<file path="src/rtl/std_lane_tx_framer.sv">
// std_lane_tx_framer
//
// Per-lane transmitter that feeds one PE execution lane. Raw source words
// are buffered in a small FIFO and tagged with stream framing control
// (SOM single word, SOD first, MOD middle, EOD last) derived from the
// programmed transfer length. The FIFO head drives the PE lane under
// valid/ready flow control. A completion pulse follows the handshake of
// the final word.
//
// Optional feature macro: STD_LANE_TX_PARITY_EN
//   defined   -> each FIFO entry carries an even-parity bit over {cntl,data},
//                computed at write time and presented on tx__pe__parity.
//   undefined -> no parity storage, tx__pe__parity tied low.
//
// Ports:
//   clk                    lane clock, rising-edge state updates
//   reset_poweron          synchronous active-high reset
//   cfg__tx__start         one-cycle pulse, begins a transfer
//   cfg__tx__num_of_words  transfer length, sampled with start
//   tx__cfg__busy          high from accepted start until the complete pulse
//   tx__cfg__complete      one-cycle pulse after the last word reaches the PE
//   tx__cfg__error         one-cycle pulse after a rejected start
//   src__tx__valid/data    source word stream
//   tx__src__ready         framer accepts a source word this cycle
//   tx__pe__valid/cntl/data/parity  lane word towards the PE
//   pe__tx__ready          PE lane accepts the word
module std_lane_tx_framer #(
    parameter int DATA_WIDTH = 32,
    parameter int FIFO_DEPTH = 4,
    parameter int LEN_WIDTH  = 16
) (
    input  logic                  clk,
    input  logic                  reset_poweron,
    input  logic                  cfg__tx__start,
    input  logic [LEN_WIDTH-1:0]  cfg__tx__num_of_words,
    output logic                  tx__cfg__busy,
    output logic                  tx__cfg__complete,
    output logic                  tx__cfg__error,
    input  logic                  src__tx__valid,
    input  logic [DATA_WIDTH-1:0] src__tx__data,
    output logic                  tx__src__ready,
    output logic                  tx__pe__valid,
    output logic [1:0]            tx__pe__cntl,
    output logic [DATA_WIDTH-1:0] tx__pe__data,
    output logic                  tx__pe__parity,
    input  logic                  pe__tx__ready
);

    localparam int PTR_W = $clog2(FIFO_DEPTH);
    localparam int OCC_W = PTR_W + 1;
`ifdef STD_LANE_TX_PARITY_EN
    localparam int ENTRY_W = DATA_WIDTH + 3;
`else
    localparam int ENTRY_W = DATA_WIDTH + 2;
`endif

    localparam logic [1:0] CNTL_SOM = 2'b00;
    localparam logic [1:0] CNTL_SOD = 2'b01;
    localparam logic [1:0] CNTL_MOD = 2'b10;
    localparam logic [1:0] CNTL_EOD = 2'b11;

    typedef enum logic [1:0] {
        ST_IDLE,
        ST_FILL,
        ST_DRAIN,
        ST_DONE
    } state_t;

    state_t                 state_q, state_d;
    logic [LEN_WIDTH-1:0]   len_q, len_d;
    logic [LEN_WIDTH-1:0]   in_cnt_q, in_cnt_d;
    logic [PTR_W-1:0]       wr_ptr_q, wr_ptr_d;
    logic [PTR_W-1:0]       rd_ptr_q, rd_ptr_d;
    logic [OCC_W-1:0]       occ_q, occ_d;
    logic                   busy_q, busy_d;
    logic                   complete_q, complete_d;
    logic                   error_q, error_d;
    logic [ENTRY_W-1:0]     mem_q [FIFO_DEPTH];

    logic                   fifo_full;
    logic                   fifo_empty;
    logic                   push;
    logic                   pop;
    logic                   last_pop;
    logic [1:0]             wr_cntl;
    logic [ENTRY_W-1:0]     wr_entry;
    logic [ENTRY_W-1:0]     head;

    assign fifo_full  = (occ_q == OCC_W'(FIFO_DEPTH));
    assign fifo_empty = (occ_q == '0);

    // Ready is combinational from registered state so a full FIFO stalls the
    // source in the same cycle; push and pop on a full FIFO cannot coincide.
    assign tx__src__ready = (state_q == ST_FILL) && !fifo_full && (in_cnt_q < len_q);
    assign push           = src__tx__valid && tx__src__ready;

    assign head          = mem_q[rd_ptr_q];
    assign tx__pe__valid = ((state_q == ST_FILL) || (state_q == ST_DRAIN)) && !fifo_empty;
    // Head fields are masked while invalid so the lane sees zeros, not stale memory.
    assign tx__pe__cntl  = tx__pe__valid ? head[DATA_WIDTH+1:DATA_WIDTH] : 2'b00;
    assign tx__pe__data  = tx__pe__valid ? head[DATA_WIDTH-1:0] : '0;
`ifdef STD_LANE_TX_PARITY_EN
    assign tx__pe__parity = tx__pe__valid ? head[ENTRY_W-1] : 1'b0;
`else
    assign tx__pe__parity = 1'b0;
`endif

    assign pop      = tx__pe__valid && pe__tx__ready;
    // A SOM or EOD tag marks the final word of the transfer.
    assign last_pop = pop && ((tx__pe__cntl == CNTL_SOM) || (tx__pe__cntl == CNTL_EOD));

    always_comb begin
        wr_cntl = CNTL_MOD;
        if (len_q == LEN_WIDTH'(1)) begin
            wr_cntl = CNTL_SOM;
        end else if (in_cnt_q == '0) begin
            wr_cntl = CNTL_SOD;
        end else if (in_cnt_q == len_q - LEN_WIDTH'(1)) begin
            wr_cntl = CNTL_EOD;
        end
    end

`ifdef STD_LANE_TX_PARITY_EN
    assign wr_entry = {^{wr_cntl, src__tx__data}, wr_cntl, src__tx__data};
`else
    assign wr_entry = {wr_cntl, src__tx__data};
`endif

    always_comb begin
        state_d    = state_q;
        len_d      = len_q;
        in_cnt_d   = in_cnt_q;
        wr_ptr_d   = wr_ptr_q;
        rd_ptr_d   = rd_ptr_q;
        occ_d      = occ_q;
        busy_d     = busy_q;
        complete_d = 1'b0;
        error_d    = 1'b0;

        if (push) begin
            wr_ptr_d = wr_ptr_q + PTR_W'(1);
        end
        if (pop) begin
            rd_ptr_d = rd_ptr_q + PTR_W'(1);
        end
        case ({push, pop})
            2'b10:   occ_d = occ_q + OCC_W'(1);
            2'b01:   occ_d = occ_q - OCC_W'(1);
            default: occ_d = occ_q;
        endcase

        case (state_q)
            ST_IDLE: begin
                if (cfg__tx__start) begin
                    if (cfg__tx__num_of_words == '0) begin
                        error_d = 1'b1;
                    end else begin
                        len_d    = cfg__tx__num_of_words;
                        in_cnt_d = '0;
                        busy_d   = 1'b1;
                        state_d  = ST_FILL;
                    end
                end
            end
            ST_FILL: begin
                error_d = cfg__tx__start;
                if (push) begin
                    in_cnt_d = in_cnt_q + LEN_WIDTH'(1);
                    if (in_cnt_q + LEN_WIDTH'(1) == len_q) begin
                        state_d = ST_DRAIN;
                    end
                end
                if (last_pop) begin
                    complete_d = 1'b1;
                    state_d    = ST_DONE;
                end
            end
            ST_DRAIN: begin
                error_d = cfg__tx__start;
                if (last_pop) begin
                    complete_d = 1'b1;
                    state_d    = ST_DONE;
                end
            end
            ST_DONE: begin
                error_d = cfg__tx__start;
                busy_d  = 1'b0;
                state_d = ST_IDLE;
            end
            default: begin
                state_d = ST_IDLE;
            end
        endcase
    end

    always_ff @(posedge clk) begin
        if (reset_poweron) begin
            state_q    <= ST_IDLE;
            len_q      <= '0;
            in_cnt_q   <= '0;
            wr_ptr_q   <= '0;
            rd_ptr_q   <= '0;
            occ_q      <= '0;
            busy_q     <= 1'b0;
            complete_q <= 1'b0;
            error_q    <= 1'b0;
        end else begin
            state_q    <= state_d;
            len_q      <= len_d;
            in_cnt_q   <= in_cnt_d;
            wr_ptr_q   <= wr_ptr_d;
            rd_ptr_q   <= rd_ptr_d;
            occ_q      <= occ_d;
            busy_q     <= busy_d;
            complete_q <= complete_d;
            error_q    <= error_d;
        end
    end

    // Storage needs no reset: entries are only read while occupancy says valid.
    always_ff @(posedge clk) begin
        if (push) begin
            mem_q[wr_ptr_q] <= wr_entry;
        end
    end

    assign tx__cfg__busy     = busy_q;
    assign tx__cfg__complete = complete_q;
    assign tx__cfg__error    = error_q;

endmodule

</file>
<file path="config.mk">
export PLATFORM = ihp-sg13g2
export DESIGN_NAME = std_lane_tx_framer
export DESIGN_NICKNAME = d
export VERILOG_FILES = /design/src/rtl/std_lane_tx_framer.sv
export SDC_FILE = /design/constraint.sdc
export NUM_CORES = 1
export LEC_CHECK = 0
export ABC_CLOCK_PERIOD_IN_PS = 1600
export BUFFER_PORTS_ARGS = -buffer_cell sg13g2_buf_2
export CELL_PAD_IN_SITES_DETAIL_PLACEMENT = 0
export CELL_PAD_IN_SITES_GLOBAL_PLACEMENT = 1
export CORE_MARGIN = 24
export CORE_UTILIZATION = 45
export CTS_CLUSTER_DIAMETER = 50
export DETAILED_ROUTE_END_ITERATION = 7
export PLACE_DENSITY = 0.79
export RECOVER_POWER = 100
export SLEW_MARGIN = 5
export SYNTH_ARGS = -nofsm -noshare
export SYNTH_HDL_FRONTEND = slang
export SYNTH_SLANG_ARGS = --single-unit
export TNS_END_PERCENT = 50
</file>
<file path="constraint.sdc">
create_clock -name clk -period 1.6 [get_ports clk]
set_input_delay 0.16 -clock clk [delete_from_list [all_inputs] [get_ports clk]]
set_output_delay 0.16 -clock clk [all_outputs]
set_load 0.01 [all_outputs]
</file>
==> impl_results.md, run 1 <==
* Metal4 WL post-DR at 282 um
* Crit Path Class: reg2reg
* Total CTS buffers at 49
* Violated checks: fanout limit, setup timing
* Worst Path Buf+Inv at 6
* CP max stage delay at 0.21 ns
* Clock sink count at 182
* TritonCTS clock tree: done
* Cell taking the most area after synthesis: dfrbpq_1
* Worst Setup Start Kind: flip-flop
* Final setup violation count at 143
* GR Util All Layers at 0.0690
* Metal3 WL at 13.9 mm
* Post-route clock skew at 0.00707 ns
* Vias in the first global route at 7091
* CP dominant cell by count: buf_1
* Well-Tap Cells at 0
* First-pass GRT wire length at 47.4 mm
* First-pass detailed-route iteration total at 4
* Max-fanout violation count at 1
* Routed wire length at 30.5 mm
* Final WS setup at -0.104 ns
* Static Leakage at 1060 nW
* Setup_tns at -9.21 ns
* Final period util at 1.07
* XOR/XNOR Fraction of Synth Area at 0.0170
* Clock slew at reported path FFs at 0.03 ns
* Yosys cell types at 37
* Post-synthesis average cell area at 22.4 um2
* Worst Hold Slack at 0.0273 ns
* Final net count at 1254
* Max cap viols at 0
* Hold crit path type: in2reg
* Residual DRC at 0
* Ant. Diodes at 0
* Syn-to-layout area delta at 32.4%
* Final hold vios at 0
* 1st-iter DRT viols at 211
* Longest Clk Path Bufs at 3
* GRT busiest layer: Metal2
* Worst slack, placed at -0.0795 ns
* Post-synthesis cell area at 0.0171 mm2
* Worst hold start: src__tx__data[26]
* Post-synthesis sequential area ratio at 0.522
* Metal4 usage at 0.000519
* Metal3 Usage GRT at 0.117
* Share of cells above drive strength 1 at 0.190
* HPWL Detailed at 23.1 mm
* Top cell type's share of synthesized area at 0.522
* Slew @ Worst Pin at 0.303 ns
* GPL Wtd Cong at 0.532
* Pwr Total at 0.0145 W
* Crit end category: flip-flop
* GR Overflow Total at 0
* RR Startpoint: len_q[15]
* Core area at 0.0367 mm2
* Metal2 GRT Util at 0.163
* Via count at 6473
* Worst Path Max Fanout at 6
* WL/cell at 25.2 um
* Final min period at 1.70 ns
* Fmax at 0.587 GHz
* Post-synthesis mux area share at 0.247
* Simple-gate portion of the synthesized area at 0.119
* Die Ht at 243 um
* Slew HR at 0.879
* Crit path max-delay family: buffers and inverters
* Die area at 0.0590 mm2
* Max rail drop VDD at 7530 uV
* Power density over the cells at 639 mW/mm2
* Vias/cell at 5.35
* Initial Util at 0.465
* Port Buffers at 91
* Unrepaired setup endpoints after global routing: true
* CP Data Arrival Time at 1.95 ns
* Synth Register Bits at 182
* Crit-path slowest cell: dfrbpq_2
* Synthesis Warnings at 1
* Post-synthesis compound-gate area fraction at 0.0358
* Width of the die at 243 um
* Crit path cell chain: xnor2_1, nand4_1, buf_1, nor4_2, o21ai_1, buf_1, buf_2, buf_2, nand4_1, buf_4, buf_1, mux2_1
* Clock Tree Root: buf_8
* Crit path required time at 1.85 ns
* Max-slew violations at 0
* Post-DRT Antenna Nets at 0
* Largest net degree at the start of global routing at 17
* Post-Syn Instances at 762
* DRT Metal2 WL at 16.3 mm
* Clk Latency, worst-skew pair at 0.37 ns
* Initial antenna violation count at 0
* Top area cells in the synthesized netlist: dfrbpq_1 52%, mux2_1 17%, mux4_1 7.6%
* Ports at 93
* Largest family of logic cells by synthesized area: multiplexers
* Outcome: finished with violations
* Crit path from: len_q[15]
* FP Rows at 50
* Clock H-tree levels at 5
## final timing paths
kind	end	slack, ns	cells past startpoint
worst max-delay path	mem_q[2][31]	-0.10	12
worst min register to register	tx__cfg__busy	0.31	2
worst max register to register	mem_q[2][31]	-0.10	12
worst min-delay path	mem_q[3][26]	0.03	2
## area by class of cell
class | count | area (um2)
Tie cell | 183 | 1330
Fill cell | 1762 | 14100
Multi-Input combinational cell | 492 | 7240
Timing Repair Buffer | 275 | 3460
Clock inverter | 10 | 54.4
Inverter | 18 | 98.0
Clock buffer | 49 | 1500
Sequential cell | 182 | 8940
## registers in the layout, indices dropped and copies added, names as in the netlist, named ones only
name	count
mem_q	136
in_cnt_q	16
len_q	16
occ_q	3
rd_ptr_q	2
state_q	2
wr_ptr_q	2
tx__cfg__busy	1
tx__cfg__complete	1
tx__cfg__error	1
## report_power, final
part	switching, W	internal [W]	total [W]
clock network	0.00145	0.00298	0.00443
logic	0.000785	0.00141	0.00220
registers	0.000336	0.00749	0.00783
total	0.00257	0.0119	0.0145
## worst reg2reg max path, delay by kind of cell (launching register included)
kind | cells | stage delay, ns
AO/OA/AOI/OAI | 1 | 0.11
XOR/XNOR | 1 | 0.13
buffers and inverters | 6 | 0.67
multiplexers | 1 | 0.16
flip-flops | 1 | 0.21
AND/OR/NAND/NOR | 3 | 0.32
## repair_timing
item	CTS	global route
endpoints found under the hold margin	92	6
endpoints found under the setup margin	166	186
gates resized for setup	26	66
hold buffers	28	4
pin swaps	12	18
setup buffers	10	26
## synth_stat cells
| cell type | count |
|---|---|
| a21o_1 | 5 |
| a21oi_1 | 21 |
| a21oi_2 | 2 |
| a221oi_1 | 6 |
| a22oi_1 | 3 |
| and2_1 | 42 |
| and3_1 | 2 |
| and4_1 | 1 |
| buf_1 | 25 |
| buf_16 | 2 |
| buf_2 | 21 |
| buf_4 | 3 |
| buf_8 | 17 |
| dfrbpq_1 | 182 |
| inv_1 | 18 |
| mux2_1 | 161 |
| mux4_1 | 34 |
| nand2_1 | 27 |
| nand2b_1 | 23 |
| nand3_1 | 14 |
| nand3b_1 | 5 |
| nand4_1 | 10 |
| nor2_1 | 23 |
| nor2_2 | 2 |
| nor2b_1 | 31 |
| nor3_1 | 3 |
| nor4_1 | 16 |
| o21ai_1 | 23 |
| or2_1 | 4 |
| or3_1 | 5 |
| or3_2 | 1 |
| or4_1 | 7 |
| or4_2 | 1 |
| tiehi | 1 |
| tielo | 1 |
| xnor2_1 | 14 |
| xor2_1 | 6 |
## metrics by stage
step | cell area, um2 | instances | utilization
2_1_floorplan | 18400 | 943 | -
5_1_grt | 22600 | 1209 | 0.616
6_report | 22600 | 1209 | 0.616
3_3_place_gp | 19500 | 1083 | 0.531
4_1_cts | 21700 | 1179 | 0.591
3_5_place_dp | 19500 | 1083 | 0.531
## placed cells by master (no fill, tap or decap), types with 30 or more instances in the layout
master	instances
dfrbpq_1	170
tiehi	182
buf_16	33
nor2b_1	30
dlygate4sd3_1	32
mux2_1	161
buf_2	109
mux4_1	34
and2_1	42
buf_8	50
buf_1	93
## kinds of logic after synthesis
family / Yosys count
xor+xnor: 20
compound gates: 60
mux: 195
flops: 182
buf+inv: 86
simple gates: 217
other cells: 2
## per-layer routing
layer / vias to the layer above / share of wire
Metal3: 63 / 0.46
Metal4: 4 / 0.0092
Metal5: - / 0.00023
Metal2: 2815 / 0.54
Metal1: 3591 / -
(Power assumes the default switching activity.)
==> run 2, diff against run 1 <==
Settings changed: RECOVER_POWER 100 to default, REMOVE_ABC_BUFFERS from default to 1.
==> impl_results.md, run 2 (synthesized netlist as in run 1, its figures left out) <==
* Outcome: finished with violations (unchanged)
* Violated checks: fanout limit, setup timing (unchanged)
* Residual DRC at 0 (unchanged)
* Initial antenna violation count at 0 (unchanged)
* Slew HR at 0.889 (was 0.879)
* Ant. Diodes at 0 (unchanged)
* GR Overflow Total at 0 (unchanged)
* Clock H-tree levels at 5 (unchanged)
* First-pass detailed-route iteration total at 4 (unchanged)
* Final hold vios at 0 (unchanged)
* Max cap viols at 0 (unchanged)
* Commonest non-fill, non-tap cell in the layout: tiehi (unchanged)
* Reg2Reg Capture Point: mem_q[3][10] (was mem_q[2][31])
* Hold crit path type: in2reg (unchanged)
* Unrepaired setup endpoints after global routing: true (unchanged)
* Clock sink count at 182 (unchanged)
* Clk pwr share at 0.309 (was 0.307)
* FF-to-FF setup slack at -0.09 ns (was -0.10 ns)
* Share of cells above drive strength 1 at 0.191 (was 0.190)
* Biggest regs: mem_q: 136 flops, in_cnt_q: 16 flops, len_q: 16 flops (unchanged)
* Initial Util at 0.465 (unchanged)
* Via count at 6590 (was 6473)
* Ports at 93 (unchanged)
* RR Startpoint: in_cnt_q[5] (was len_q[15])
* Well-Tap Cells at 0 (unchanged)
* HPWL Detailed at 23.5 mm (was 23.1 mm)
* P_int at 0.0118 W (was 0.0119 W)
* Multi-input logic area at 0.00723 mm2 (was 0.00724 mm2)
* WL/cell at 25.8 um (was 25.2 um)
* Worst Path Max Fanout at 6 (unchanged)
* Slew @ Worst Pin at 0.278 ns (was 0.303 ns)
* Post-layout util at 0.611 (was 0.616)
* Final net count at 1257 (was 1254)
* Static Leakage at 1060 nW (about the same)
* Crit end category: flip-flop (unchanged)
* CP Data Arrival Time at 1.94 ns (was 1.95 ns)
* TritonCTS clock tree: done (unchanged)
* Vias/cell at 5.44 (was 5.35)
* Cells on worst reg2reg path at 11 (was 12)
* Crit Path Class: reg2reg (unchanged)
* Longest Clk Path Bufs at 3 (unchanged)
* Psw at 0.00262 W (was 0.00257 W)
* Final setup violation count at 103 (was 143)
* Width of the die at 243 um (unchanged)
* Post-route clock skew at 0.00725 ns (was 0.00707 ns)
* Max reg flops at 136 (unchanged)
* Clock slew at reported path FFs at 0.03 ns (about the same)
* Max rail drop VDD at 5170 uV (was 7530 uV)
* 1st-iter DRT viols at 203 (was 211)
* Port Buffers at 91 (unchanged)
* Final min period at 1.69 ns (was 1.70 ns)
* GPL Wtd Cong at 0.529 (was 0.532)
* Routed wire length at 31.2 mm (was 30.5 mm)
* Syn-to-layout area delta at 31.3% (was 32.4%)
* Sequential Power Share at 0.542 (about the same)
* Switching share of power at 0.181 (was 0.178)
* First-pass GRT wire length at 48.8 mm (was 47.4 mm)
* GR Util All Layers at 0.0713 (was 0.0690)
* Clk Latency, worst-skew pair at 0.37 ns (about the same)
* Core area at 0.0367 mm2 (unchanged)
* Die Ht at 243 um (unchanged)
* Power density over the cells at 645 mW/mm2 (was 639 mW/mm2)
* Final WS setup at -0.0857 ns (was -0.104 ns)
* Final period util at 1.05 (was 1.07)
* Vias in the first global route at 7250 (was 7091)
* Comb power frac at 0.149 (was 0.152)
* Max-fanout violation count at 1 (unchanged)
* Die area at 0.0590 mm2 (unchanged)
* Largest Register: mem_q (unchanged)
* Crit path required time at 1.85 ns (about the same)
* FP Rows at 50 (unchanged)
* Most frequent cells in the layout: 182 x tiehi, 174 x dfrbpq_1, 161 x mux2_1, 118 x buf_2, 90 x buf_1 (was 182 x tiehi, 170 x dfrbpq_1, 161 x mux2_1, 109 x buf_2, 93 x buf_1)
* Max-slew violations at 0 (unchanged)
* Fmax at 0.593 GHz (was 0.587 GHz)
* Fillcell total at 1816 (was 1762)
* Total CTS buffers at 49 (unchanged)
* Sequential Area at 0.00893 mm2 (was 0.00894 mm2)
* Clock Tree Root: buf_8 (unchanged)
* Crit path from: in_cnt_q[5] (was len_q[15])
* Worst Setup Start Kind: flip-flop (unchanged)
* Worst setup path endpoint: mem_q[3][10] (was mem_q[2][31])
* Post-DRT Antenna Nets at 0 (unchanged)
* Worst slack, placed at -0.0404 ns (was -0.0795 ns)
* Largest net degree at the start of global routing at 17 (unchanged)
==> run 2: routing by layer <==
metal,wire length [um],global-route usage,share of wire
Metal5,0,0,0
Metal4,251,0,0.0080
Metal3,14400,0.121,0.46
Metal2,16600,0.169,0.53
==> run 2: worst min path at each step <==
stage | startpoint | to | slack (ns) | cells past startpoint
6_report | src__tx__data[27] | mem_q[2][27] | 0.02 | 2
5_1_grt | src__tx__data[27] | mem_q[0][27] | 0.01 | 2
4_1_cts | src__tx__data[17] | mem_q[3][17] | 0.004 | 2
3_5_place_dp | in_cnt_q[15] | in_cnt_q[15] | 0.30 | 2
3_3_place_gp | tx__cfg__busy | tx__cfg__busy | 0.30 | 2
2_1_floorplan | reset_poweron | state_q[1] | 0.21 | 1
==> run 2: power groups by stage <==
| stage | clock, W | sequential [W] | combinational (W) |
|---|---|---|---|
| after floorplan | 0 | 0.00778 | 0.00144 |
| after global placement | 0 | 0.00786 | 0.00199 |
| after detailed placement | 0 | 0.00789 | 0.00201 |
| after CTS | 0.00452 | 0.00784 | 0.00210 |
| after global routing | 0.00471 | 0.00791 | 0.00236 |
| final | 0.00447 | 0.00783 | 0.00216 |
==> run 2: critical path: stages, from the launching register on <==
cell,delay [ns]
dfrbpq_1,0.21
nand2b_2,0.15
nand3b_1,0.07
nand3_1,0.11
o21ai_1,0.18
buf_1,0.11
buf_2,0.08
buf_2,0.08
nand4_1,0.19
buf_4,0.16
buf_8,0.10
mux2_1,0.13
==> run 2: timing repair <==
action	4_1_cts	5_1_grt
pin swaps	7	20
gates resized for setup	22	40
endpoints found under the setup margin	60	178
hold buffers	31	1
hold endpoints to repair	98	2
setup buffers	4	26
==> run 2: metrics by stage <==
step	setup TNS (ns)	hold slack, ns	total power, W	cells	instance area (um2)
floorplan	-119.71	0.213	0.00923	875	17500
global placement	-0.521	0.299	0.00985	1093	19700
detailed placement	-0.280	0.298	0.00990	1093	19700
CTS	-2.52	0.00408	0.0145	1187	21900
global route	-16.40	0.0101	0.0150	1212	22400
finish	-3.24	0.0210	0.0145	1212	22400
==> run 2: area by class of cell <==
class,instances,area share
sequential,182,0.398
multi-input combinational,492,0.322
timing repair buffer,278,0.147
clock buffer,49,0.0670
tie,183,0.0592
inverter,18,0.00437
clock inverter,10,0.00243
==> run 3, diff against run 2 <==
Settings changed: ABC_CLOCK_PERIOD_IN_PS 1600 to 2000, CORE_UTILIZATION 45 to 54, HOLD_SLACK_MARGIN from default to 0.08, PLACE_DENSITY 0.79 to 0.89.
Clock period 1.6 ns to 2 ns, I/O delays scaled along.
==> impl_results.md, run 3 (synthesized netlist as in run 1, its figures left out) <==
* Outcome: finished with violations (unchanged)
* Violated checks: fanout limit (was fanout limit, setup timing)
* FP Rows at 46 (was 50)
* Placed Area at 0.0191 mm2 (was 0.0197 mm2)
* Total CTS buffers at 49 (unchanged)
* Vias in the first global route at 7037 (was 7250)
* Core area at 0.0309 mm2 (was 0.0367 mm2)
* First-pass detailed-route iteration total at 4 (unchanged)
* Psw at 0.00200 W (was 0.00262 W)
* WL/cell at 25.9 um (was 25.8 um)
* GPL Wtd Cong at 0.536 (was 0.529)
* Hold crit path type: in2reg (unchanged)
* Worst Hold Slack at 0.0955 ns (was 0.0210 ns)
* Ports at 93 (unchanged)
* Hold path cells at 3 (was 2)
* Commonest non-fill, non-tap cell in the layout: tiehi (unchanged)
* Worst Path Max Fanout at 8 (was 6)
* Slew @ Worst Pin at 0.374 ns (was 0.278 ns)
* TritonCTS clock tree: done (unchanged)
* Max-fanout violation count at 1 (unchanged)
* Syn-to-layout area delta at 25.5% (was 31.3%)
* Post-route clock skew at 0.0128 ns (was 0.00725 ns)
* Largest Register: mem_q (unchanged)
* CP Data Arrival Time at 2.12 ns (was 1.94 ns)
* Power density over the cells at 530 mW/mm2 (was 645 mW/mm2)
* Max rail drop VDD at 7000 uV (was 5170 uV)
* Crit Path Class: reg2reg (unchanged)
* Final period util at 0.937 (was 1.05)
* Max cap viols at 0 (unchanged)
* Clk Latency, worst-skew pair at 0.38 ns (was 0.37 ns)
* Worst slack, placed at 0.0388 ns (was -0.0404 ns)
* Final WS setup at 0.126 ns (was -0.0857 ns)
* Comb power frac at 0.140 (was 0.149)
* Cells on worst reg2reg path at 9 (was 11)
* Via count at 6416 (was 6590)
* Ant. Diodes at 0 (unchanged)
* Worst Setup Start Kind: flip-flop (unchanged)
* Routed wire length at 30.1 mm (was 31.2 mm)
* 1st-iter DRT viols at 187 (was 203)
* Static Leakage at 756 nW (was 1060 nW)
* Clock Tree Root: buf_8 (unchanged)
* HPWL Detailed at 22.6 mm (was 23.5 mm)
* Post-Place Cells at 1055 (was 1093)
* Clock slew at reported path FFs at 0.03 ns (about the same)
* First-pass GRT wire length at 46.9 mm (was 48.8 mm)
* Die area at 0.0510 mm2 (was 0.0590 mm2)
* Slew HR at 0.851 (was 0.889)
* Final setup violation count at 0 (was 103)
* Share of cells above drive strength 1 at 0.150 (was 0.191)
* Final hold vios at 0 (unchanged)
* Die Ht at 226 um (was 243 um)
* Initial antenna violation count at 0 (unchanged)
* Crit path required time at 2.25 ns (was 1.85 ns)
* Most frequent cells in the layout: 182 x tiehi, 181 x dfrbpq_1, 161 x mux2_1, 105 x buf_2, 66 x buf_1 (was 182 x tiehi, 174 x dfrbpq_1, 161 x mux2_1, 118 x buf_2, 90 x buf_1)
* Non-filler cells, final at 1162 (was 1212)
* Clock H-tree levels at 5 (unchanged)
* Setup_tns at 0 ns (was -3.24 ns)
* Initial Util at 0.553 (was 0.465)
* Vias/cell at 5.52 (was 5.44)
* Clock sink count at 182 (unchanged)
* Fmax at 0.534 GHz (was 0.593 GHz)
* Well-Tap Cells at 0 (unchanged)
* Biggest regs: mem_q: 136 flops, in_cnt_q: 16 flops, len_q: 16 flops (unchanged)
* GR Util All Layers at 0.0789 (was 0.0713)
* Post-DRT Antenna Nets at 0 (unchanged)
* Unrepaired setup endpoints after global routing: false (was true)
* Max reg flops at 136 (unchanged)
* Final min period at 1.87 ns (was 1.69 ns)
* Final net count at 1207 (was 1257)
* GR Overflow Total at 0 (unchanged)
* Port Buffers at 91 (unchanged)
* Sequential Power Share at 0.550 (was 0.542)
* Switching share of power at 0.176 (was 0.181)
* P_int at 0.00937 W (was 0.0118 W)
* Clk pwr share at 0.310 (was 0.309)
* Max-slew violations at 0 (unchanged)
* Width of the die at 226 um (was 243 um)
* Residual DRC at 0 (unchanged)
* Post-route cell area at 0.0214 mm2 (was 0.0224 mm2)
* Largest net degree at the start of global routing at 17 (unchanged)
* Longest Clk Path Bufs at 3 (unchanged)
* Crit end category: flip-flop (unchanged)
run 3: cell types whose count changed in the layout (fill, tap and decap cells not counted), sizes merged:
cell,delta
buf,-63
dlygate4sd3,+13
run 3: path summary, 6_finish.rpt:
kind	startpoint	to	slack (ns)
worst max-delay path	in_cnt_q[14]	mem_q[1][3]	0.13
worst min-delay path	cfg__tx__num_of_words[4]	len_q[4]	0.1
worst min register to register	mem_q[0][19]	mem_q[0][19]	0.32
worst max register to register	in_cnt_q[14]	mem_q[1][3]	0.13
run 3: routing by layer:
layer | global-route usage | up-vias | wire length (um) | part of all wire
Metal1 | - | 3488 | - | -
Metal3 | 0.130 | 44 | 13700 | 0.45
Metal5 | 0 | - | 0 | 0
Metal4 | 0.000342 | 0 | 319 | 0.011
Metal2 | 0.191 | 2884 | 16100 | 0.54
run 3: cell type report:
| cell class | instances | area [um2] |
|---|---|---|
| Clock buffer | 49 | 1500 |
| Clock inverter | 10 | 54.4 |
| Fill cell | 1318 | 9430 |
| Inverter | 18 | 98.0 |
| Multi-Input combinational cell | 492 | 7150 |
| Sequential cell | 182 | 8920 |
| Tie cell | 183 | 1330 |
| Timing Repair Buffer | 228 | 2400 |
run 3: timing repair:
action,CTS,global route
endpoints found under the hold margin,132,11
pin swaps,1,1
setup buffers,0,3
gates resized for setup,0,2
setup endpoints to repair,1,47
hold buffers,34,11
run 3: metrics by stage:
stage                util  power [W]
floorplan               -    0.00738
global placement    0.619    0.00779
detailed placement  0.619    0.00783
CTS                 0.688     0.0114
global route        0.694     0.0118
finish              0.694     0.0114
run 3: power groups by stage:
stage	Combinational [W]	Sequential [W]	Clock, W
floorplan	0.00116	0.00623	0
global placement	0.00150	0.00629	0
detailed placement	0.00152	0.00631	0
CTS	0.00158	0.00626	0.00356
global route	0.00174	0.00632	0.00372
finish	0.00159	0.00626	0.00352
run 3: critical path: stages (launching register included):
cell	delay (ns)
dfrbpq_1	0.26
xnor2_1	0.16
nand4_1	0.17
nor4_1	0.19
o21ai_1	0.11
buf_2	0.13
nand2_1	0.08
or3_1	0.30
buf_8	0.17
mux2_1	0.17
